File: config.mk
export PLATFORM = asap7
export DESIGN_NAME = access_requester
export DESIGN_NICKNAME = d
export VERILOG_FILES = /design/src/rtl/access_requester.sv
export SDC_FILE = /design/constraint.sdc
export NUM_CORES = 1
export LEC_CHECK = 0
export ABC_AREA = 1
export BUFFER_PORTS_ARGS = -buffer_cell BUFx4_ASAP7_75t_R
export CAP_MARGIN = 0
export CORE_AREA = 1 1 14.6 8.1
export CORNER = TC
export DETAILED_ROUTE_END_ITERATION = 8
export DIE_AREA = 0 0 15.6 9.1
export GPL_ROUTABILITY_DRIVEN = 0
export PLACE_DENSITY = 0.46
export SLEW_MARGIN = 0
export SYNTH_ARGS = -nofsm -noshare
export SYNTH_HDL_FRONTEND = slang
export SYNTH_SLANG_ARGS = --single-unit
File: constraint.sdc
# times in ps, capacitances in fF
create_clock -name clk -period 571 [get_ports clk]
set_input_delay 114.2 -clock clk [delete_from_list [all_inputs] [get_ports clk]]
set_output_delay 114.2 -clock clk [all_outputs]
set_load 5 [all_outputs]
File: src/rtl/access_requester.sv
// Initiator side of the request/confirm/password access protocol.
// Runs one command at a time, retries on timeout, and reports granted/denied/error.
module access_requester #(
    parameter int TIMEOUT     = 8,
    parameter int MAX_RETRY   = 2,
    parameter int HOLD_CYCLES = 4,
    parameter int RW          = 2
) (
    input  logic          clk,
    input  logic          rst_n,
    input  logic          start,
    input  logic [3:0]    cmd_d,
    input  logic [3:0]    cmd_password,
    input  logic          even_enable_i,
    input  logic          odd_enable_i,
    output logic          request,
    output logic          confirm,
    output logic [3:0]    password,
    output logic [3:0]    d,
    output logic          busy,
    output logic          done,
    output logic          granted,
    output logic          denied,
    output logic          proto_err,
    output logic [RW-1:0] retries_used
);

    typedef enum logic [2:0] {
        S_IDLE,
        S_REQ,
        S_CONF,
        S_WAIT,
        S_HOLD,
        S_RELEASE,
        S_DONE
    } state_t;

    localparam int TW = (TIMEOUT > 1) ? $clog2(TIMEOUT) : 1;
    localparam int HW = (HOLD_CYCLES > 1) ? $clog2(HOLD_CYCLES) : 1;
    localparam logic [TW-1:0] TIMER_LAST = TW'(TIMEOUT - 1);
    localparam logic [HW-1:0] HOLD_LAST  = HW'(HOLD_CYCLES - 1);
    localparam logic [RW-1:0] RETRY_MAX  = RW'(MAX_RETRY);

    state_t        state;
    logic [TW-1:0] timer;
    logic [HW-1:0] hold_cnt;
    logic [RW-1:0] retries;
    logic          retry;
    logic          exp_grant;
    logic          other_grant;

    // The latched target's low bit picks which grant line counts as a grant.
    assign exp_grant   = d[0] ? odd_enable_i  : even_enable_i;
    assign other_grant = d[0] ? even_enable_i : odd_enable_i;

    // NOTE: every register here is state, so all updates are non-blocking to
    // avoid ordering races between processes sharing the clock edge.
    always_ff @(posedge clk or negedge rst_n) begin
        if (!rst_n) begin
            state        <= S_IDLE;
            request      <= 1'b0;
            confirm      <= 1'b0;
            password     <= '0;
            d            <= '0;
            busy         <= 1'b0;
            done         <= 1'b0;
            granted      <= 1'b0;
            denied       <= 1'b0;
            proto_err    <= 1'b0;
            retries_used <= '0;
            timer        <= '0;
            hold_cnt     <= '0;
            retries      <= '0;
            retry        <= 1'b0;
        end else begin
            case (state)
                S_IDLE: begin
                    if (start) begin
                        d         <= cmd_d;
                        password  <= cmd_password;
                        granted   <= 1'b0;
                        denied    <= 1'b0;
                        proto_err <= 1'b0;
                        retries   <= '0;
                        retry     <= 1'b0;
                        busy      <= 1'b1;
                        request   <= 1'b1;
                        state     <= S_REQ;
                    end
                end
                S_REQ: begin
                    confirm <= 1'b1;
                    state   <= S_CONF;
                end
                S_CONF: begin
                    confirm <= 1'b0;
                    timer   <= '0;
                    state   <= S_WAIT;
                end
                S_WAIT: begin
                    if (exp_grant) begin
                        granted  <= 1'b1;
                        retry    <= 1'b0;
                        hold_cnt <= '0;
                        state    <= S_HOLD;
                    end else if (other_grant) begin
                        proto_err <= 1'b1;
                        retry     <= 1'b0;
                        request   <= 1'b0;
                        state     <= S_RELEASE;
                    end else if (timer == TIMER_LAST) begin
                        request <= 1'b0;
                        state   <= S_RELEASE;
                        if (retries < RETRY_MAX) begin
                            retries <= retries + RW'(1);
                            retry   <= 1'b1;
                        end else begin
                            denied <= 1'b1;
                            retry  <= 1'b0;
                        end
                    end else begin
                        timer <= timer + TW'(1);
                    end
                end
                S_HOLD: begin
                    if (hold_cnt == HOLD_LAST) begin
                        request <= 1'b0;
                        state   <= S_RELEASE;
                    end else begin
                        hold_cnt <= hold_cnt + HW'(1);
                    end
                end
                S_RELEASE: begin
                    // One request-low cycle always separates attempts.
                    if (retry) begin
                        request <= 1'b1;
                        state   <= S_REQ;
                    end else begin
                        done         <= 1'b1;
                        retries_used <= retries;
                        state        <= S_DONE;
                    end
                end
                S_DONE: begin
                    done  <= 1'b0;
                    busy  <= 1'b0;
                    state <= S_IDLE;
                end
                default: state <= S_IDLE;
            endcase
        end
    end

endmodule
==> out/metrics.csv, run 1 <==
metric,value,unit
status,finished clean,
dp_hpwl,350,um
synthTopCellsByArea,"DFFASRHQNx1 43%, NOR2x1 8.6%, NAND2x1 7.9%",
cts_buffers,3,
wl_m4,35,um
hold_path.class,flop to flop,
cts_resized,0,
worst_pin_slew,170,ps
postCtsSetupBuffers,0,
p_seq_share,34.1,%
ys_async_sr_fraction,100,%
grt_start_max_net_pins,29,
syn_inst,180,
postSynthAreaPerCell,0.136,um^2
worstPathRequired,608,ps
die_y,9.10,um
cpPeakStageDelay,104,ps
path_buf_inv,0,
place_area,29.3,um^2
fin_nets,248,
slew_violations,0,
synth_xor_area_share,1.31,%
setup_tns,0,ps
drt_iter0_drc,23,
drv_cap,0,
synthesis.area,24.4,um^2
clk_latency,55,ps
place_inst,282,
cts_root_buffer,BUFx4,
diodes,0,
switching_power,176,uW
cts_sinks,28,
hold_viol_final,0,
die_area,142,um^2
synth_top_cell_area_share,43.4,%
clock_skew,3.79,ps
crit_type,flop to flop,
fillers,477,
placement_rows,26,
ir_drop,1880,uV
rrSetupSlack,248,ps
viasPerCell,5.56,
fp.coreArea,95.1,um^2
grt_pass1_wl,734,um
rsz0062_at_grt,no,
cp.arrival,361,ps
yosysMostFrequentCell,INVx1,
seq_area_frac_synth,43.4,%
synth_compound_area_share,17.7,%
cts_tree,done,
grt_usage,4.18,%
clk_pin_slew,28,ps
fin_crit_sh,56.6,%
slew-limit-headroom,47.0,%
synth_warnings,1,
first_pass_iters,3,
setup_violations,0,
drive_above_1_share,21.5,%
cellPowerDensity,12500,nW/um^2
p_int,195,uW
wl_per_cell,1.58,um
num_io_pins,30,
final_cells,285,
yosys-top-cells-count,"33 x INVx1, 28 x DFFASRHQNx1, 24 x NOR2x1",
timing.fmax,3.09,GHz
cts_hold_buf,0,
synthAdderAreaFrac,0,%
clkPwrFrac,7.2,%
m2Wirelength,236,um
htreeDepth,1,
die_x,15.6,um
crit_chain,"AND2x2, NAND2x1, NOR2x1, AO21x1, OAI21x1",
synth_comb_area_leader,simple AND/OR/NAND/NOR gates,
leakagePower,18.4,nW
slowest_stage,DFFASRHQNx1,
final_area,29.6,um^2
switching_share,47.5,%
portBuffers,29,
cp_max_fo,20,
m3WireLength,170,um
path_delay_family,simple AND/OR/NAND/NOR gates,
ant_nets,0,
yosysTopAreaCell,DFFASRHQNx1,
via_count,1584,
start_kind,flop,
cts.path.max_buffers,2,
grt.overflow.total,0,
endpoint_kind,flop,
synth-simple-area-share,27.9,%
ys_types,29,
start_util,25.7,%
grt_pass1_vias,1473,
drt_wl_total,449,um
p_comb_share,58.8,%
areaGrowthSynthToFinish,21.3,%
drc,0,
period_needed,323,ps
ys_ff_latch,28,
ys.flop_type,DFFASRHQNx1,
## cells in the final DEF, fill, tap and decap left out, types with 2 or more instances in the layout
cell | netlist | final
NOR2x1 | 24 | 24
BUFx4 | 0 | 32
AOI21x1 | 8 | 8
TIEHIx1 | 1 | 28
OA21x2 | 2 | 2
NOR3x1 | 6 | 6
AO21x1 | 15 | 15
AND3x1 | 3 | 3
INVx1 | 33 | 33
DFFASRHQNx1 | 28 | 28
NAND2x2 | 4 | 4
NOR2x2 | 2 | 2
AND2x2 | 4 | 4
OAI21x1 | 11 | 11
INVx2 | 2 | 2
NAND2x1 | 22 | 22
## final timing paths
| check | startpoint | end | depth (start not counted) |
|---|---|---|---|
| worst max register to register | state[0]$_DFFE_PN0P_ | retries[1]$_DFFE_PN0P_ | 5 |
| min in group asynchronous | rst_n | state[2]$_DFFE_PN0P_ | 1 |
| worst max-delay path | state[0]$_DFFE_PN0P_ | retries[1]$_DFFE_PN0P_ | 5 |
| max in group asynchronous | rst_n | retries[1]$_DFFE_PN0P_ | 1 |
| worst min register to register | denied$_DFFE_PN0P_ | denied$_DFFE_PN0P_ | 1 |
| worst min-delay path | denied$_DFFE_PN0P_ | denied$_DFFE_PN0P_ | 1 |
## metrics by stage
stage | setup WS [ps] | util, % | total power, mW | hold WS [ps]
2_1_floorplan | 327 | - | 0.309 | 56.4
3_3_place_gp | 253 | 30.8 | 0.349 | 59.7
3_5_place_dp | 248 | 30.8 | 0.348 | 59.4
4_1_cts | 248 | 31.2 | 0.375 | 58.5
5_1_grt | 229 | 31.2 | 0.388 | 60.9
6_report | 248 | 31.2 | 0.370 | 57.6
## cell type report
| type | count | area (um^2) | share of cell area (%) |
|---|---|---|---|
| clock buffers | 3 | 0.306 | 1.03 |
| multi-input cells | 110 | 11.5 | 38.7 |
| well taps | 52 | 1.52 | 5.12 |
| flip-flops and latches | 28 | 10.6 | 35.8 |
| inverters | 35 | 1.56 | 5.26 |
| tie cells | 28 | 1.22 | 4.13 |
| repair buffers | 29 | 2.96 | 9.99 |
## cells by family after synthesis
group	Yosys count
and+or+nand+nor	68
buffers and inverters	41
AOI/OAI and AO/OA	40
DFF	28
xor gates and xnor gates	2
other	1
## routing by layer
layer	vias to the layer above	track usage, %	share of wire [%]
M5	0	0.465	1.8
M4	17	2.34	7.8
M6	0	0	0
M7	-	0	0
M1	633	-	-
M2	876	11.3	53
M3	58	6.38	38
## worst reg2reg max path: stages, from the launching register on
cell and delay, ps:
DFFASRHQNx1 104, AND2x2 46, NAND2x1 18, NOR2x1 74, AO21x1 55, OAI21x1 9
## sequential cells by signal, summed over array words and instances, names as in the netlist, 2 cells and up
register      flops
d                 4
password          4
state             3
timer             3
hold_cnt          2
retries           2
retries_used      2
## power groups by stage
stage / clock, mW / combinational [mW] / sequential, mW
finish: 0.0265 / 0.218 / 0.126
global route: 0.0291 / 0.230 / 0.129
CTS: 0.0283 / 0.220 / 0.127
detailed placement: 0 / 0.219 / 0.128
global placement: 0 / 0.220 / 0.129
floorplan: 0 / 0.194 / 0.115
No activity file was read; power rests on OpenSTA's default activity.
==> run 2: changes to the inputs <==
- PLACE_DENSITY: 0.46 -> 0.48
- clock period: 571 -> 263 ps (I/O delays scaled with it)
==> out/metrics.csv, run 2 (synthesis gave the netlist of run 1 again) <==
metric,value,unit,change
drv_cap,0,,unchanged
final_area,30.8,um^2,was 29.6 um^2
r2r-end,d[3]$_DFFE_PN0P_,,was retries[1]$_DFFE_PN0P_
place_area,30.4,um^2,was 29.3 um^2
clk_pin_slew,27,ps,was 28 ps
fp.coreArea,95.1,um^2,unchanged
slew-limit-headroom,77.3,%,was 47.0%
largestRegisters,"d (4), password (4)",,unchanged
areaGrowthSynthToFinish,26.1,%,was 21.3%
rsz0062_at_grt,no,,unchanged
fin_nets,260,,was 248
r2r_cells,6,,was 5
status,finished clean,,unchanged
start_util,25.7,%,unchanged
final_common_cell,INVx1,,unchanged
path_delay_family,simple AND/OR/NAND/NOR gates,,unchanged
grt_start_max_net_pins,29,,unchanged
dp_hpwl,368,um,was 350 um
clock_skew,2.52,ps,was 3.79 ps
portBuffers,29,,unchanged
via_count,1606,,was 1584
crit_top_cell,NOR2x1,,
m3WireLength,173,um,was 170 um
grt_pass1_wl,735,um,was 734 um
setup_tns,0,ps,unchanged
cts_root_buffer,BUFx4,,unchanged
m2Wirelength,237,um,was 236 um
cp.arrival,292,ps,was 361 ps
startpoint,state[1]$_DFFE_PN0P_,,was state[0]$_DFFE_PN0P_
die_y,9.10,um,unchanged
wl_m4,34,um,was 35 um
slowest_stage,DFFASRHQNx1,,unchanged
num_io_pins,30,,unchanged
clk_latency,55,ps,about the same
die_x,15.6,um,unchanged
ir_drop,4440,uV,was 1880 uV
worst-path-stages,6,,was 5
routed.top_layer,M5,,unchanged
fin_util,32.4,%,was 31.2%
final_cell_mix,"33 x INVx1, 32 x BUFx4, 28 x DFFASRHQNx1, 28 x TIEHIx1, 24 x NOR2x1",,unchanged
cpPeakStageDelay,87,ps,was 104 ps
drt_iter0_drc,50,,was 23
diodes,0,,unchanged
worstPathRequired,303,ps,was 608 ps
crit_type,flop to flop,,unchanged
drive_above_1_share,25.3,%,was 21.5%
hold_viol_final,0,,unchanged
hold_path.class,primary input to asynchronous set/reset pin,,was flop to flop
whs,1.78,ps,was 57.6 ps
first_pass_iters,2,,was 3
endpoint_kind,flop,,unchanged
cts.path.max_buffers,2,,unchanged
path_buf_inv,1,,was 0
cts_tree,done,,unchanged
drc,0,,unchanged
grt.overflow.total,0,,unchanged
crit_chain,"AND2x2, NAND2x1, NOR2x1, BUFx3, NOR2x1, AO21x1",,"was AND2x2, NAND2x1, NOR2x1, AO21x1, OAI21x1"
cts_sinks,28,,unchanged
slew_violations,0,,unchanged
placement_rows,26,,unchanged
ant_nets,0,,unchanged
cts_hold_buf,0,,unchanged
endpoint,d[3]$_DFFE_PN0P_,,was retries[1]$_DFFE_PN0P_
viasPerCell,5.41,,was 5.56
start_kind,flop,,unchanged
rrSetupSlack,11,ps,was 248 ps
grt_usage,4.21,%,was 4.18%
worst_pin_slew,72.6,ps,was 170 ps
htreeDepth,1,,unchanged
cp_max_fo,13,,was 20
grt_pass1_vias,1505,,was 1473
timing.fmax,3.97,GHz,was 3.09 GHz
cellPowerDensity,27300,nW/um^2,was 12500 nW/um^2
drt_wl_total,457,um,was 449 um
period_needed,252,ps,was 323 ps
r2r_start,state[1]$_DFFE_PN0P_,,was state[0]$_DFFE_PN0P_
totalPowerFinal,840,uW,was 370 uW
die_area,142,um^2,unchanged
leakagePower,20.3,nW,was 18.4 nW
cts_buffers,3,,unchanged
wl_per_cell,1.54,um,was 1.58 um
fin_crit_sh,95.8,%,was 56.6%
fillers,465,,was 477
setup_violations,0,,unchanged
[run 2: cell count changes in the layout (fill, tap and decap cells not counted), sizes merged]
cell,delta
BUF,+12
[run 2: where the power goes]
group	internal [mW]	switching, mW
combinational	0.226	0.301
sequential	0.204	0.0514
clock	0.0210	0.0365
[run 2: worst min-delay path by stage]
stage,slack [ps],end
4_1_cts,3,request$_DFFE_PN0P_
6_report,2,request$_DFFE_PN0P_
5_1_grt,1,request$_DFFE_PN0P_
3_3_place_gp,62,hold_cnt[1]$_DFFE_PN0P_
3_5_place_dp,60,denied$_DFFE_PN0P_
2_1_floorplan,31,busy$_DFFE_PN0P_
[run 2: repair_timing]
| action | 4_1_cts | 5_1_grt |
|---|---|---|
| resized for setup | 0 | 0 |
| setup endpoints to repair | 0 | 1 |
| setup buffers | 0 | 1 |
[run 2: per-layer routing]
metal | track usage, % | vias up
M7 | 0 | -
M6 | 0 | 0
M5 | 0.651 | 0
M4 | 2.20 | 21
M3 | 6.47 | 54
M2 | 11.3 | 874
M1 | - | 657
[run 2: layout make-up]
type / instances / area, um^2 / share of cell area, %
tie cells: 28 / 1.22 / 3.98
repair buffers: 41 / 4.13 / 13.4
clock buffers: 3 / 0.306 / 0.994
flip-flops and latches: 28 / 10.6 / 34.5
inverters: 35 / 1.56 / 5.06
multi-input cells: 110 / 11.5 / 37.2
well taps: 52 / 1.52 / 4.92
[run 2: stage by stage]
step | worst slack, ps | instances
after floorplan | 18.9 | 207
after global placement | 8.98 | 293
after detailed placement | 11.4 | 293
after CTS | 7.72 | 296
after global routing | 3.38 | 297
final | 11.1 | 297
==> run 3: changes to the inputs <==
- CORE_AREA: 1 1 14.6 8.1 -> 3 3 16.6 10.1
- DIE_AREA: 0 0 15.6 9.1 -> 0 0 19.6 13.1
==> out/metrics.csv, run 3 (synthesis gave the netlist of run 1 again) <==
metric,value,unit,change
status,finished clean,,unchanged
fin_nets,262,,was 260
endpoint,d[0],,was d[3]$_DFFE_PN0P_
period_needed,255,ps,was 252 ps
layout_setup_ws,8.31,ps,was 11.1 ps
diodes,0,,unchanged
drive_above_1_share,26.6,%,was 25.3%
hold_viol_final,0,,unchanged
drc,0,,unchanged
m2Wirelength,197,um,was 237 um
final_common_cell,INVx1,,unchanged
rsz0062_at_grt,no,,unchanged
die_x,19.6,um,was 15.6 um
fin_util,34.1,%,was 32.4%
portBuffers,29,,unchanged
num_io_pins,30,,unchanged
cts_root_buffer,BUFx4,,unchanged
clock_skew,3.51,ps,was 2.52 ps
cts_tree,done,,unchanged
die_y,13.1,um,was 9.10 um
slew-limit-headroom,75.5,%,was 77.3%
largestRegisters,"d (4), password (4)",,unchanged
via_count,1631,,was 1606
m3WireLength,215,um,was 173 um
grt_start_max_net_pins,29,,unchanged
cts.path.max_buffers,2,,unchanged
slowest_stage,DFFASRHQNx1,,unchanged
r2r_start,state[0]$_DFFE_PN0P_,,was state[1]$_DFFE_PN0P_
cpPeakStageDelay,85,ps,was 87 ps
ant_nets,0,,unchanged
cts_hold_buf,0,,unchanged
dp_hpwl,419,um,was 368 um
start_util,26.7,%,was 25.7%
leakagePower,20.9,nW,was 20.3 nW
clk_latency,56,ps,was 55 ps
cts_sinks,28,,unchanged
cellPowerDensity,27600,nW/um^2,was 27300 nW/um^2
grt_pass1_wl,788,um,was 735 um
clk_pin_slew,32,ps,was 27 ps
hold_path.class,primary input to asynchronous set/reset pin,,unchanged
grt_usage,2.43,%,was 4.21%
wl_per_cell,1.70,um,was 1.54 um
final_cells,298,,was 297
startpoint,d[0]$_DFFE_PN0P_,,was state[1]$_DFFE_PN0P_
drt_wl_total,506,um,was 457 um
crit_chain,"INVx1, BUFx4",,"was AND2x2, NAND2x1, NOR2x1, BUFx3, NOR2x1, AO21x1"
htreeDepth,1,,unchanged
path_delay_family,flip-flops,,was simple AND/OR/NAND/NOR gates
drt_iter0_drc,36,,was 50
fp.coreArea,91.5,um^2,was 95.1 um^2
areaGrowthSynthToFinish,27.6,%,was 26.1%
rrSetupSlack,17,ps,was 11 ps
worst-path-stages,2,,was 6
cp.arrival,202,ps,was 292 ps
drv_cap,0,,unchanged
ir_drop,4000,uV,was 4440 uV
r2r-end,password[2]$_DFFE_PN0P_,,was d[3]$_DFFE_PN0P_
routed.top_layer,M5,,unchanged
final_cell_mix,"33 x INVx1, 32 x BUFx4, 28 x DFFASRHQNx1, 28 x TIEHIx1, 23 x NOR2x1",,"was 33 x INVx1, 32 x BUFx4, 28 x DFFASRHQNx1, 28 x TIEHIx1, 24 x NOR2x1"
first_pass_iters,2,,unchanged
wl_m4,63,um,was 34 um
place_ws,-1.30,ps,was 11.4 ps
worstPathRequired,210,ps,was 303 ps
cts_buffers,3,,unchanged
grt_pass1_vias,1519,,was 1505
crit_type,flop to output pin,,was flop to flop
grt.overflow.total,0,,unchanged
slew_violations,0,,unchanged
start_kind,flop,,unchanged
endpoint_kind,output pin,,was flop
r2r_cells,6,,unchanged
placement_rows,25,,was 26
die_area,257,um^2,was 142 um^2
place_inst,291,,was 293
viasPerCell,5.47,,was 5.41
cp_max_fo,5,,was 13
setup_violations,0,,unchanged
fin_crit_sh,96.8,%,was 95.8%
timing.fmax,3.93,GHz,was 3.97 GHz
path_buf_inv,2,,was 1
worst_pin_slew,78.3,ps,was 72.6 ps
run 3: cell types whose count changed in the layout (fill, tap and decap cells not counted):
cell | before | now
NOR2x1 | 24 | 23
BUFx3 | 10 | 11
BUFx4f | 0 | 1
NOR2x2 | 2 | 3
BUFx8 | 0 | 1
run 3: worst min path at each step:
stage / start / to / slack (ps) / cells after the start
2_1_floorplan: rst_n / busy$_DFFE_PN0P_ / 31 / 0
3_3_place_gp: denied$_DFFE_PN0P_ / denied$_DFFE_PN0P_ / 59 / 1
3_5_place_dp: denied$_DFFE_PN0P_ / denied$_DFFE_PN0P_ / 58 / 1
4_1_cts: rst_n / hold_cnt[0]$_DFFE_PN0P_ / 3 / 1
5_1_grt: rst_n / request$_DFFE_PN0P_ / 0.5 / 1
6_report: rst_n / state[2]$_DFFE_PN0P_ / 0.2 / 1
run 3: cell type report:
class / count / area [um^2]
clock buffer: 4 / 0.481
fill: 441 / 60.3
inverter: 35 / 1.56
multi-input combinational: 110 / 11.5
sequential: 28 / 10.6
tap: 50 / 1.46
tie: 28 / 1.22
timing repair buffer: 43 / 4.33
run 3: timing repair:
| action | CTS | global route |
|---|---|---|
| pin swaps | 0 | 1 |
| gates resized for setup | 0 | 2 |
| setup endpoints to repair | 6 | 7 |
| setup buffers | 2 | 1 |
run 3: metal layers:
metal / vias to the layer above / track usage [%]
M7: - / 0
M6: 0 / 0
M5: 0 / 0.917
M4: 21 / 1.68
M3: 69 / 4.40
M2: 879 / 4.92
M1: 662 / -
run 3: metrics by stage:
step	hold WS, ps	setup TNS, ps	area (um^2)	total power, mW
6_report	0.224	0	31.2	0.862
5_1_grt	0.496	0	31.2	0.901
4_1_cts	3.47	0	31.0	0.867
3_5_place_dp	58.4	-5.41	30.2	0.785
3_3_place_gp	59.1	0	30.2	0.784
2_1_floorplan	31.4	0	25.6	0.671
run 3: power breakdown:
group | switching [mW] | total, mW | internal [mW] | leakage, nW
clock network | 0.0397 | 0.0734 | 0.0336 | 0.597
logic | 0.306 | 0.538 | 0.232 | 15.6
registers | 0.0469 | 0.251 | 0.204 | 4.73
total | 0.393 | 0.862 | 0.469 | 20.9
